===== config.mk =====
export PLATFORM = asap7
export DESIGN_NAME = universal_shift_reg_param
export DESIGN_NICKNAME = d
export VERILOG_FILES = /design/src/rtl/usr_pkg.sv /design/src/rtl/usr_shift_core.sv /design/src/rtl/universal_shift_reg_param.sv
export SDC_FILE = /design/constraint.sdc
export NUM_CORES = 1
export LEC_CHECK = 0
export ABC_AREA = 1
export BUFFER_PORTS_ARGS = -buffer_cell BUFx2_ASAP7_75t_R
export CAP_MARGIN = 20
export CORE_MARGIN = 1.2
export CORE_UTILIZATION = 51
export CORNER = TC
export DETAILED_ROUTE_END_ITERATION = 10
export HOLD_SLACK_MARGIN = 10.0
export PLACE_DENSITY = 0.89
export REMOVE_ABC_BUFFERS = 1
export SLEW_MARGIN = 40
export SYNTH_ARGS = -nofsm -noshare
export SYNTH_HDL_FRONTEND = slang
export SYNTH_SLANG_ARGS = --single-unit

===== constraint.sdc =====
# times in ps, capacitances in fF
create_clock -name i_clk -period 310 [get_ports i_clk]
set_clock_uncertainty 10 [all_clocks]
set_input_delay 15.5 -clock i_clk [delete_from_list [all_inputs] [get_ports i_clk]]
set_output_delay 15.5 -clock i_clk [all_outputs]
set_load 2 [all_outputs]

===== src/rtl/usr_pkg.sv =====
// Shared definitions for the parametrised universal shift register:
// operation codes, FSM state encoding and operation-class helper.
package usr_pkg;

    localparam logic [2:0] OP_HOLD = 3'b000;
    localparam logic [2:0] OP_SHR  = 3'b001;
    localparam logic [2:0] OP_SHL  = 3'b010;
    localparam logic [2:0] OP_LOAD = 3'b011;
    localparam logic [2:0] OP_ROR  = 3'b100;
    localparam logic [2:0] OP_ROL  = 3'b101;
    localparam logic [2:0] OP_ASR  = 3'b110;
    localparam logic [2:0] OP_CLR  = 3'b111;

    typedef enum logic [1:0] {
        ST_IDLE = 2'b00,
        ST_RUN  = 2'b01,
        ST_DONE = 2'b10
    } state_t;

    // Shift-class ops are the only ones that move bits out of the register.
    function automatic logic is_shift_op(input logic [2:0] op);
        case (op)
            OP_SHR, OP_SHL, OP_ROR, OP_ROL, OP_ASR: is_shift_op = 1'b1;
            default:                                is_shift_op = 1'b0;
        endcase
    endfunction

endpackage


===== src/rtl/usr_shift_core.sv =====
// Combinational next-state datapath of the shift register: computes the
// next register value for an op and exposes the bits at both ends.
module usr_shift_core
    import usr_pkg::*;
#(
    parameter int DATA_WIDTH = 8
) (
    input  logic [DATA_WIDTH-1:0] i_q,
    input  logic [2:0]            i_op,
    input  logic [DATA_WIDTH-1:0] i_in,
    input  logic                  i_sr,
    input  logic                  i_sl,
    output logic [DATA_WIDTH-1:0] o_q_next,
    output logic                  o_out_lsb,
    output logic                  o_out_msb
);

    assign o_out_lsb = i_q[0];
    assign o_out_msb = i_q[DATA_WIDTH-1];

    always_comb begin
        o_q_next = i_q;
        case (i_op)
            OP_HOLD: o_q_next = i_q;
            OP_SHR:  o_q_next = {i_sr, i_q[DATA_WIDTH-1:1]};
            OP_SHL:  o_q_next = {i_q[DATA_WIDTH-2:0], i_sl};
            OP_LOAD: o_q_next = i_in;
            OP_ROR:  o_q_next = {i_q[0], i_q[DATA_WIDTH-1:1]};
            OP_ROL:  o_q_next = {i_q[DATA_WIDTH-2:0], i_q[DATA_WIDTH-1]};
            OP_ASR:  o_q_next = {i_q[DATA_WIDTH-1], i_q[DATA_WIDTH-1:1]};
            OP_CLR:  o_q_next = '0;
            default: o_q_next = i_q;
        endcase
    end

endmodule


===== src/rtl/universal_shift_reg_param.sv =====
// Parametrised universal shift register with single-cycle ops and a
// multi-cycle burst-shift engine (IDLE -> RUN -> DONE handshake).
module universal_shift_reg_param
    import usr_pkg::*;
#(
    parameter int DATA_WIDTH = 8,
    parameter int CNT_WIDTH  = $clog2(DATA_WIDTH) + 1
) (
    input  logic                  i_clk,
    input  logic                  clr,
    input  logic                  en,
    input  logic [DATA_WIDTH-1:0] in,
    input  logic [2:0]            sel_mux,
    input  logic                  sr,
    input  logic                  sl,
    input  logic                  start,
    input  logic [CNT_WIDTH-1:0]  shamt,
    output logic                  busy,
    output logic                  done,
    output logic                  so_r,
    output logic                  so_l,
    output logic [DATA_WIDTH-1:0] q_out
);

    state_t                r_state;
    logic [2:0]            r_op;
    logic [CNT_WIDTH-1:0]  r_cnt;
    logic [DATA_WIDTH-1:0] r_q;
    logic                  r_so_r;
    logic                  r_so_l;

    logic [2:0]            w_op;
    logic [DATA_WIDTH-1:0] w_q_next;
    logic                  w_out_lsb;
    logic                  w_out_msb;

    // During a burst the latched op drives the datapath; sel_mux is ignored.
    assign w_op = (r_state == ST_RUN) ? r_op : sel_mux;

    usr_shift_core #(
        .DATA_WIDTH(DATA_WIDTH)
    ) u_core (
        .i_q       (r_q),
        .i_op      (w_op),
        .i_in      (in),
        .i_sr      (sr),
        .i_sl      (sl),
        .o_q_next  (w_q_next),
        .o_out_lsb (w_out_lsb),
        .o_out_msb (w_out_msb)
    );

    always_ff @(posedge i_clk or posedge clr) begin
        if (clr) begin
            r_state <= ST_IDLE;
            r_op    <= OP_HOLD;
            r_cnt   <= '0;
            r_q     <= '0;
            r_so_r  <= 1'b0;
            r_so_l  <= 1'b0;
        end else begin
            case (r_state)
                ST_IDLE: begin
                    if (start) begin
                        if (is_shift_op(sel_mux) && (shamt != '0)) begin
                            r_op    <= sel_mux;
                            r_cnt   <= shamt;
                            r_state <= ST_RUN;
                        end else begin
                            r_state <= ST_DONE;
                        end
                    end else if (en) begin
                        r_q <= w_q_next;
                        if (is_shift_op(sel_mux)) begin
                            r_so_r <= w_out_lsb;
                            r_so_l <= w_out_msb;
                        end
                    end
                end
                ST_RUN: begin
                    r_q    <= w_q_next;
                    r_so_r <= w_out_lsb;
                    r_so_l <= w_out_msb;
                    r_cnt  <= r_cnt - CNT_WIDTH'(1);
                    if (r_cnt == CNT_WIDTH'(1)) begin
                        r_state <= ST_DONE;
                    end
                end
                ST_DONE: begin
                    r_state <= ST_IDLE;
                end
                default: begin
                    r_state <= ST_IDLE;
                end
            endcase
        end
    end

    assign busy  = (r_state == ST_RUN);
    assign done  = (r_state == ST_DONE);
    assign so_r  = r_so_r;
    assign so_l  = r_so_l;
    assign q_out = r_q;

endmodule


Word level (Yosys, flattened, before mapping):

Index checks and enable logic that the tools add are counted.

* bits in registers: 19

* equal/unequal tests: 21
* add/sub/neg operators: 1
* multiplexer cells: 26
* reduce and logical (&&, ||, !) cells: 11

Operator list (number)
* $pmux W8 S8: 1
* $eq A3 B3 Y1 const B: 7
* $mux W8: 2
* $pmux W8 S2: 1
* $mux W1: 12
* $ne A2 B2 Y1 const B: 5
* $eq A3 B2 Y1 const B: 3
* $reduce_and A3 Y1: 3
* $mux W4: 2
* $pmux W4 S2: 1
* $eq A3 B1 Y1 const B: 2
* $mux W2: 3
* $reduce_or A5 Y1: 1
* $eq A4 B1 Y1 const B: 1
* $pmux W1 S2: 2
* $pmux W2 S2: 1
* $reduce_and A4 Y1: 1
* $reduce_bool A4 Y1: 1
* $sub A4 B1 Y4 const B: 1
* $logic_not A3 Y1: 1
* $mux W3: 1
* $eq A2 B1 Y1 const B: 1
* $eq A2 B2 Y1 const B: 1
* $logic_not A2 Y1: 1
* 4 further kinds: 4

Logic depth before layout (Yosys ltp):

Gate-level depths: netlist of run 1.

* depth after elaboration: 10
* mapped depth: 10
* gate-level depth less buffers: 8

Hierarchy:

Synthesis of run 1 repeated with hierarchy kept, for this count alone.

* cells, all modules: 215
* area, all modules: 25.967 µm²

Modules (own cells, without submodules)
* universal_shift_reg_param: instances 1, cells an instance 135, area each 17.933 µm²
* usr_shift_core: instances 1, cells an instance 80, area each 8.034 µm²

Worst setup path after synthesis of run 1:

OpenSTA, ideal clock, no wires.

* path type: register -> register
* start: reg r_state[0]
* end: reg r_q[0], in the netlist q_out[0]
* period minus slack after synthesis: 305.2 ps
* data arrival time: 269.7 ps
* cell stages (with the launch flop): 10
* slack: 4.8 ps
* path buffers: 2
* path through: DFFASRHQNx1 -> BUFx12f -> INVx11 -> NAND2x2 -> BUFx12f -> OAI21x1 -> NOR2x2 -> AOI21x1 -> NOR2x1 -> AOI21x1

* cells in the longest elaborated chain, start to end: 7
* elaborated cells on any way between the ends: 19
* those cells by class: eq/ne (10); mux (5); reduce/logical (4)

RTL lines
* start, declared: RTL line universal_shift_reg_param.sv:25 `state_t r_state;`
* start signal, assigned: RTL line universal_shift_reg_param.sv:55 `r_state <= ST_IDLE;`
* start signal, assigned: RTL line universal_shift_reg_param.sv:68 `r_state <= ST_RUN;`
* start signal, assigned: RTL line universal_shift_reg_param.sv:70 `r_state <= ST_DONE;`
* $eq A2 B1 Y1: RTL line universal_shift_reg_param.sv:38, universal_shift_reg_param.sv:62
* $mux W3: RTL line universal_shift_reg_param.sv:38 `assign w_op = (r_state == ST_RUN) ? r_op : sel_mux;`
* $eq A3 B3 Y1 (tied with other cells): RTL line usr_shift_core.sv:23 `case (i_op)`
* $pmux W8 S8: RTL line usr_shift_core.sv:23
* $mux W8: RTL line universal_shift_reg_param.sv:72 `end else if (en) begin`
* $mux W8: RTL line universal_shift_reg_param.sv:64 `if (start) begin`
* $pmux W8 S2: RTL line universal_shift_reg_param.sv:62 `case (r_state)`
* end signal, assigned: RTL line universal_shift_reg_param.sv:73 `r_q <= w_q_next;`
* end signal, assigned: RTL line universal_shift_reg_param.sv:81 `r_q <= w_q_next;`
* end, declared: RTL line universal_shift_reg_param.sv:28 `logic [DATA_WIDTH-1:0] r_q;`

Several ways; a longest one is shown, not always the timed one. The select of a mux whose other input is x is not followed.
A chain may end at the register's enable or synchronous reset.

Worst setup path in the final report of run 1:

* start: reg r_state[0]
* end: reg r_q[2], in the netlist q_out[2]

The elaborated chain is that of the path after synthesis.

==> flow_summary.yaml, run 1 <==
power:
  peakVddDrop_mv: 5.839
  power_leakage_nw: 20.97
  powerDensity_mw_per_mm2: 23010
placed_design:
  io_buffers: 32
  place_hpwl_um: 389.8
  place_ws_ps: -5.496
  place_congestion: 0.5503
drt:
  m3_length_um: 277
  highest_layer: "M5"
  wirelength_um: 509
  dr.pass1.iters: 2
  wl_m2_um: 185
  wire_per_inst_um: 1.538
  drc: 0
  m4_length_um: 32
  vias_per_cell: 5.934
  num_vias: 1964
  dr.first_iter.drc_count: 45
  ant_nets: 0
sta:
  rsz0062_at_grt: "no"
  fin_hold_ws_ps: 11.37
  layout_worst_path_cycle_share_pct: 96.46
  worst_slew_pin_slew_ps: 168.9
  timing.final.ws_setup_ps: 10.97
  relSlewSlack_pct: 47.21
  clock.fmax_mhz: 3344
  fin_crit_ps: 299.0
  hold_viol: 0
  slew_violations: 0
  setup_violations: 0
yosys:
  synthTopCellsByArea: "DFFASRHQNx1 (30%), NAND2x1 (8.3%), NOR2x1 (7.9%)"
  synth.most_common_cell: "INVx1"
  yosysUniqueCellTypes: 26
  yosysWarnings: 1
  synth_top_area_share_pct: 29.65
  yosysTopAreaCell: "DFFASRHQNx1"
  ys_seq_area_share_pct: 29.65
  async_flop_share_pct: 100.0
  netlist_instances: 192
  ys_ff_latch: 19
  yosys-top-cells-count: "INVx1 (26), NAND2x1 (23), NOR2x1 (22)"
  synth.avg_cell_area_sq_um: 0.1265
  synth_flop_cell: "DFFASRHQNx1"
  netlist_area_sq_um: 24.29
setup_path:
  critPathCaptureType: "register"
  crit_fanout: 10
  critPathKind: "register to register"
  crit_required_ps: 333
  arrival_ps: 322
  start_kind: "register"
floorplan:
  core_sq_um: 46.29
  row_count: 25
  die_w_um: 9.301
  io_pins: 33
  start_util_pct: 52.47
  die_h_um: 9.301
  dieArea_sq_um: 86.51
cells_and_area:
  drive_gt1_share_pct: 35.59
  regArea_sq_um: 7.203
  num-fill-cells: 255
  fin_nets: 303
  diodes: 0
  multi_input_area_sq_um: 14.64
  synthToLayoutAreaGrowth_pct: 30.85
grt:
  grt_pass1_wl_um: 843
  track_usage_pct: 7.394
  grt-ovfl-total: 0
  grt_max_degree: 20
  grt_pass1_vias: 1888
hold_path:
  holdCritPathClass: "input pin to asynchronous set/reset pin"
clock_network:
  path_clk_slew_ps: 36
  cts-buffers-inserted: 3
  cts_tree: "done"
  htree_levels: 1
  cts_buffer_depth: 2
  root_buffer: "BUFx2"
  cts.sinks: 19
  worstSkewPairLatency_ps: 47
flow_run:
  max_cap_violations: 0
status:
  status: "completed"
metrics by stage:
step | power (mW) | instances | area [sq um] | TNS (ps) | util [%]
after CTS | 0.7162 | 326 | 31.29 | 0 | 67.59
after floorplan | 0.5528 | 204 | 24.17 | -601.6 | -
final | 0.7313 | 331 | 31.78 | 0 | 68.66
after global placement | 0.6414 | 296 | 28.90 | 0 | 62.43
after global routing | 0.7635 | 331 | 31.78 | 0 | 68.66
after detailed placement | 0.6521 | 296 | 28.90 | -28.80 | 62.43
sequential cells by signal, summed over array words and instances (netlist names):
register  count
r_cnt         4
so_l          1
q_out         8
r_state       2
r_op          3
so_r          1
critical path, stage by stage (launching register included):
cell and delay, ps:
DFFASRHQNx1 69, BUFx6f 30, INVx11 12, NAND2x2 18, OAI21x1 20, BUFx3 26, NOR2x2 12, AOI21x1 15
BUFx6f 25, NAND2x1 17, NOR2x1 13, AOI21x1 12
cell type report:
cell class              count  share of cell area [%]
flip-flops and latches     19                   22.66
tie cells                  19                   2.615
inverters                  31                   4.908
multi-input cells         135                   46.05
well taps                  50                   4.587
clock buffers               4                   1.330
repair buffers             73                   17.84
cell families (layout without fill, tap and decap cells):
kind of cell    count (synthesis)  count (layout)  synth area share, %
flops                          19              19                29.65
other cells                     1              19               0.1801
xor+xnor                        2               2                1.321
simple gates                   83              83                36.85
compound gates                 50              50                21.85
buf+inv                        37             108                10.14
per-layer routing:
layer / vias up / track usage, %
M3: 89 / 16.79
M5: 0 / 1.601
M1: 780 / -
M6: 0 / 0
M2: 1078 / 15.19
M7: - / 0
M4: 17 / 1.772
worst paths after layout:
kind	start	to	slack [ps]	depth (start not counted)
worst min register to register	q_out[3]$_DFFE_PP0P_	q_out[4]$_DFFE_PP0P_	57	2
worst max register to register	r_state[0]$_DFFE_PP0P_	q_out[2]$_DFFE_PP0P_	11	11
max in group asynchronous	clr	r_cnt[0]$_DFFE_PP0P_	248	3
worst min-delay path	clr	q_out[5]$_DFFE_PP0P_	11	3
min in group i_clk	in[7]	q_out[7]$_DFFE_PP0P_	11	6
worst max-delay path	r_state[0]$_DFFE_PP0P_	q_out[2]$_DFFE_PP0P_	11	11
what timing repair did:
action | 4_1_cts | 5_1_grt
endpoints found under the hold margin | 35 | 0
setup buffers | 1 | 5
pin swaps | 1 | 3
gates resized for setup | 0 | 1
endpoints found under the setup margin | 7 | 7
hold buffers | 25 | 0
power by group:
group,leakage [nW],total (mW),switching [mW],internal [mW]
Combinational,17.1,0.519,0.303,0.216
Clock,0.512,0.0477,0.0242,0.0235
Sequential,3.32,0.165,0.0382,0.126
Total,21.0,0.731,0.365,0.366
cell usage in the layout (no fill, tap or decap), types with 2 or more instances in the layout:
| cell type | netlist | layout |
|---|---|---|
| NAND2x1 | 23 | 22 |
| INVx1 | 26 | 26 |
| NAND3x1 | 7 | 7 |
| AOI21x1 | 15 | 15 |
| DFFASRHQNx1 | 19 | 19 |
| BUFx3 | 1 | 14 |
| OAI21x1 | 15 | 15 |
| NOR2x1 | 22 | 22 |
| AND2x2 | 2 | 2 |
| OA21x2 | 4 | 4 |
| BUFx2 | 2 | 60 |
| OR4x2 | 3 | 3 |
| TIEHIx1 | 1 | 19 |
| AO21x1 | 16 | 16 |
| NOR2x2 | 3 | 3 |
| BUFx6f | 1 | 2 |
| NOR3x1 | 10 | 10 |
| INVx2 | 4 | 4 |
| NAND2x2 | 3 | 4 |
| AND3x1 | 8 | 8 |
Note: power is estimated with default switching activity, not from simulation.
==> run 2, diff against run 1 <==
--- a/config.mk
+++ b/config.mk
@@ -8,14 +8,15 @@
 export ABC_AREA = 1
 export BUFFER_PORTS_ARGS = -buffer_cell BUFx2_ASAP7_75t_R
 export CAP_MARGIN = 20
-export CORE_MARGIN = 1.2
-export CORE_UTILIZATION = 51
+export CORE_UTILIZATION = 52
 export CORNER = TC
 export DETAILED_ROUTE_END_ITERATION = 10
 export HOLD_SLACK_MARGIN = 10.0
-export PLACE_DENSITY = 0.89
+export PLACE_DENSITY = 0.9
 export REMOVE_ABC_BUFFERS = 1
 export SLEW_MARGIN = 40
 export SYNTH_ARGS = -nofsm -noshare
 export SYNTH_HDL_FRONTEND = slang
+export SYNTH_HIERARCHICAL = 1
+export SYNTH_MINIMUM_KEEP_SIZE = 0
 export SYNTH_SLANG_ARGS = --single-unit
==> flow_summary.yaml, run 2 <==
cells_and_area:
  final_common_cell: "BUFx2"
  diodes: 0
  largest_reg_flops: 8
  fin_nets: 320
  synthToLayoutAreaGrowth_pct: 26.84
  final_cell_mix: "BUFx2 (58), NOR2x1 (45), INVx1 (35)"
  num-fill-cells: 223
  fin_cells: 348
  drive_gt1_share_pct: 33.89
hold_path:
  holdCritPathClass: "input pin to register"
  holdPathEnd: "q_out[4]$_DFFE_PP0P_"
  min_delay_path_depth: 6
  worstHoldStart: "in[4]"
grt:
  track_usage_pct: 7.864
  grt_pass1_vias: 1950
  grt_pass1_wl_um: 827
  grt_max_degree: 20
  grt-ovfl-total: 0
yosys:
  yosysTopAreaCell: "DFFASRHQNx1"
  synth_flop_cell: "DFFASRHQNx1"
  yosys-top-cells-count: "NOR2x1 (45), INVx1 (37), NAND2x1 (23)"
  netlist_area_sq_um: 25.97
  synthTopCellsByArea: "DFFASRHQNx1 (28%), NOR2x1 (15%), AOI21x1 (9.0%)"
  yosysWarnings: 33
  async_flop_share_pct: 100.0
  yosysUniqueCellTypes: 25
  ys_seq_area_share_pct: 27.74
  synth.most_common_cell: "NOR2x1"
  ys_ff_latch: 19
  synth.avg_cell_area_sq_um: 0.1208
  netlist_instances: 215
  synth_top_area_share_pct: 27.74
drt:
  wirelength_um: 488
  ant_nets: 0
  wl_m2_um: 178
  dr.pass1.iters: 2
  dr.first_iter.drc_count: 43
  vias_per_cell: 5.721
  num_vias: 1991
  m4_length_um: 33
  wire_per_inst_um: 1.402
  m3_length_um: 255
  drc: 0
status:
  status: "completed"
power:
  power_leakage_nw: 22.69
  peakVddDrop_mv: 4.032
  powerDensity_mw_per_mm2: 19210
setup_path:
  start_kind: "register"
  r2r_slack_ps: 1
  reg2reg_from: "r_state[0]$_DFFE_PP0P_"
  critPathCaptureType: "register"
  startpoint: "r_state[0]$_DFFE_PP0P_"
  critPathKind: "register to register"
  arrival_ps: 334
  crit_required_ps: 335
  crit_fanout: 7
  r2r_cells: 11
  timing.rr.end: "q_out[1]$_DFFE_PP0P_"
floorplan:
  start_util_pct: 54.80
  io_pins: 33
  dieArea_sq_um: 82.19
  die_w_um: 9.066
  row_count: 25
  core_sq_um: 47.39
  die_h_um: 9.066
sta:
  hold_viol: 0
  setup_violations: 0
  relSlewSlack_pct: 48.92
  slew_violations: 0
  fin_hold_ws_ps: 10.16
  clock.fmax_mhz: 3238
  rsz0062_at_grt: "yes"
  worst_slew_pin_slew_ps: 163.5
  fin_tns_setup_ps: 0
  fin_crit_ps: 308.9
  layout_worst_path_cycle_share_pct: 99.63
flow_run:
  max_cap_violations: 0
clock_network:
  cts.sinks: 19
  path_clk_slew_ps: 36
  cts-buffers-inserted: 3
  worstSkewPairLatency_ps: 48
  root_buffer: "BUFx2"
  htree_levels: 1
  cts_buffer_depth: 2
  cts_tree: "done"
placed_design:
  place_hpwl_um: 360.3
  io_buffers: 32
  place_congestion: 0.4999
  dp_cells: 318
run 2: cell count changes after synthesis, moves of 2 or more:
cell     delta
NOR2x1     +23
AO21x2      +3
OA21x2      -3
NOR3x1      -8
AND3x1      -5
OR4x2       -3
INVx1      +11
AOI21x1     +5
INVx2       -2
AO21x1      -4
NAND3x1     +3
BUFx6f      +4
run 2: area by class of cell:
class                      instances  area, sq um  area share, %
sequential                        19        7.203          21.87
multi-input combinational        145        15.69          47.63
clock buffer                       3       0.2187         0.6640
timing repair buffer              70        5.497          16.69
inverter                          41        1.954          5.932
clock inverter                     1      0.08748         0.2656
tap                               50        1.458          4.427
tie                               19       0.8311          2.523
run 2: timing repair:
| action | in CTS | in global routing |
|---|---|---|
| endpoints found under the hold margin | 35 | 0 |
| pin swaps | 2 | 9 |
| resized for setup | 3 | 7 |
| setup buffers | 1 | 2 |
| setup endpoints to repair | 8 | 8 |
| hold buffers | 23 | 0 |
run 2: critical path: stages, from the launching register on:
cell	delay, ps
DFFASRHQNx1	69
INVx2	15
NAND2x2	24
NOR2x1	15
AO21x2	36
NOR2x2	22
NAND2x2	21
BUFx3	25
OAI21x1	8
NOR2x1	14
AOI21x1	13
AO21x2	22
run 2: cells by family after synthesis:
group	count (synthesis)	share of synthesized area [%]
and+or+nand+nor	92	36.72
buffers and inverters	50	12.80
other	1	0.1684
DFF	19	27.74
AOI/OAI and AO/OA	51	21.34
xor gates and xnor gates	2	1.235
run 2: worst max-delay path by stage:
stage	cells past startpoint	slack, ps	end
6_report	11	1	q_out[1]$_DFFE_PP0P_
5_1_grt	11	-10	q_out[1]$_DFFE_PP0P_
4_1_cts	10	0.5	q_out[5]$_DFFE_PP0P_
3_5_place_dp	9	-16	q_out[0]$_DFFE_PP0P_
3_3_place_gp	10	-12	q_out[2]$_DFFE_PP0P_
2_1_floorplan	9	-119	q_out[2]$_DFFE_PP0P_
run 2: report_power, final:
| part | internal (mW) | leakage [nW] | switching, mW | total, mW |
|---|---|---|---|---|
| clock network | 0.0116 | 0.307 | 0.0253 | 0.0369 |
| logic | 0.182 | 19.2 | 0.274 | 0.456 |
| registers | 0.114 | 3.16 | 0.0258 | 0.140 |
run 2: per-stage QoR:
| step | power, mW | instance area [sq um] | utilization (%) | setup WS (ps) |
|---|---|---|---|---|
| after floorplan | 0.4792 | 25.35 | - | -119.3 |
| after global placement | 0.5596 | 30.25 | 63.85 | -11.90 |
| after detailed placement | 0.5654 | 30.25 | 63.85 | -16.38 |
| after CTS | 0.6170 | 32.47 | 68.52 | 0.5194 |
| after global routing | 0.6565 | 32.94 | 69.51 | -10.21 |
| final | 0.6327 | 32.94 | 69.51 | 1.136 |
run 2: layer usage:
layer	vias up	global-route usage (%)	part of all wire (%)
M4	25	1.913	6.8
M5	0	2.273	4.5
M1	806	-	-
M3	90	16.64	52
M6	0	0	0
M2	1070	17.14	36
M7	-	0	0
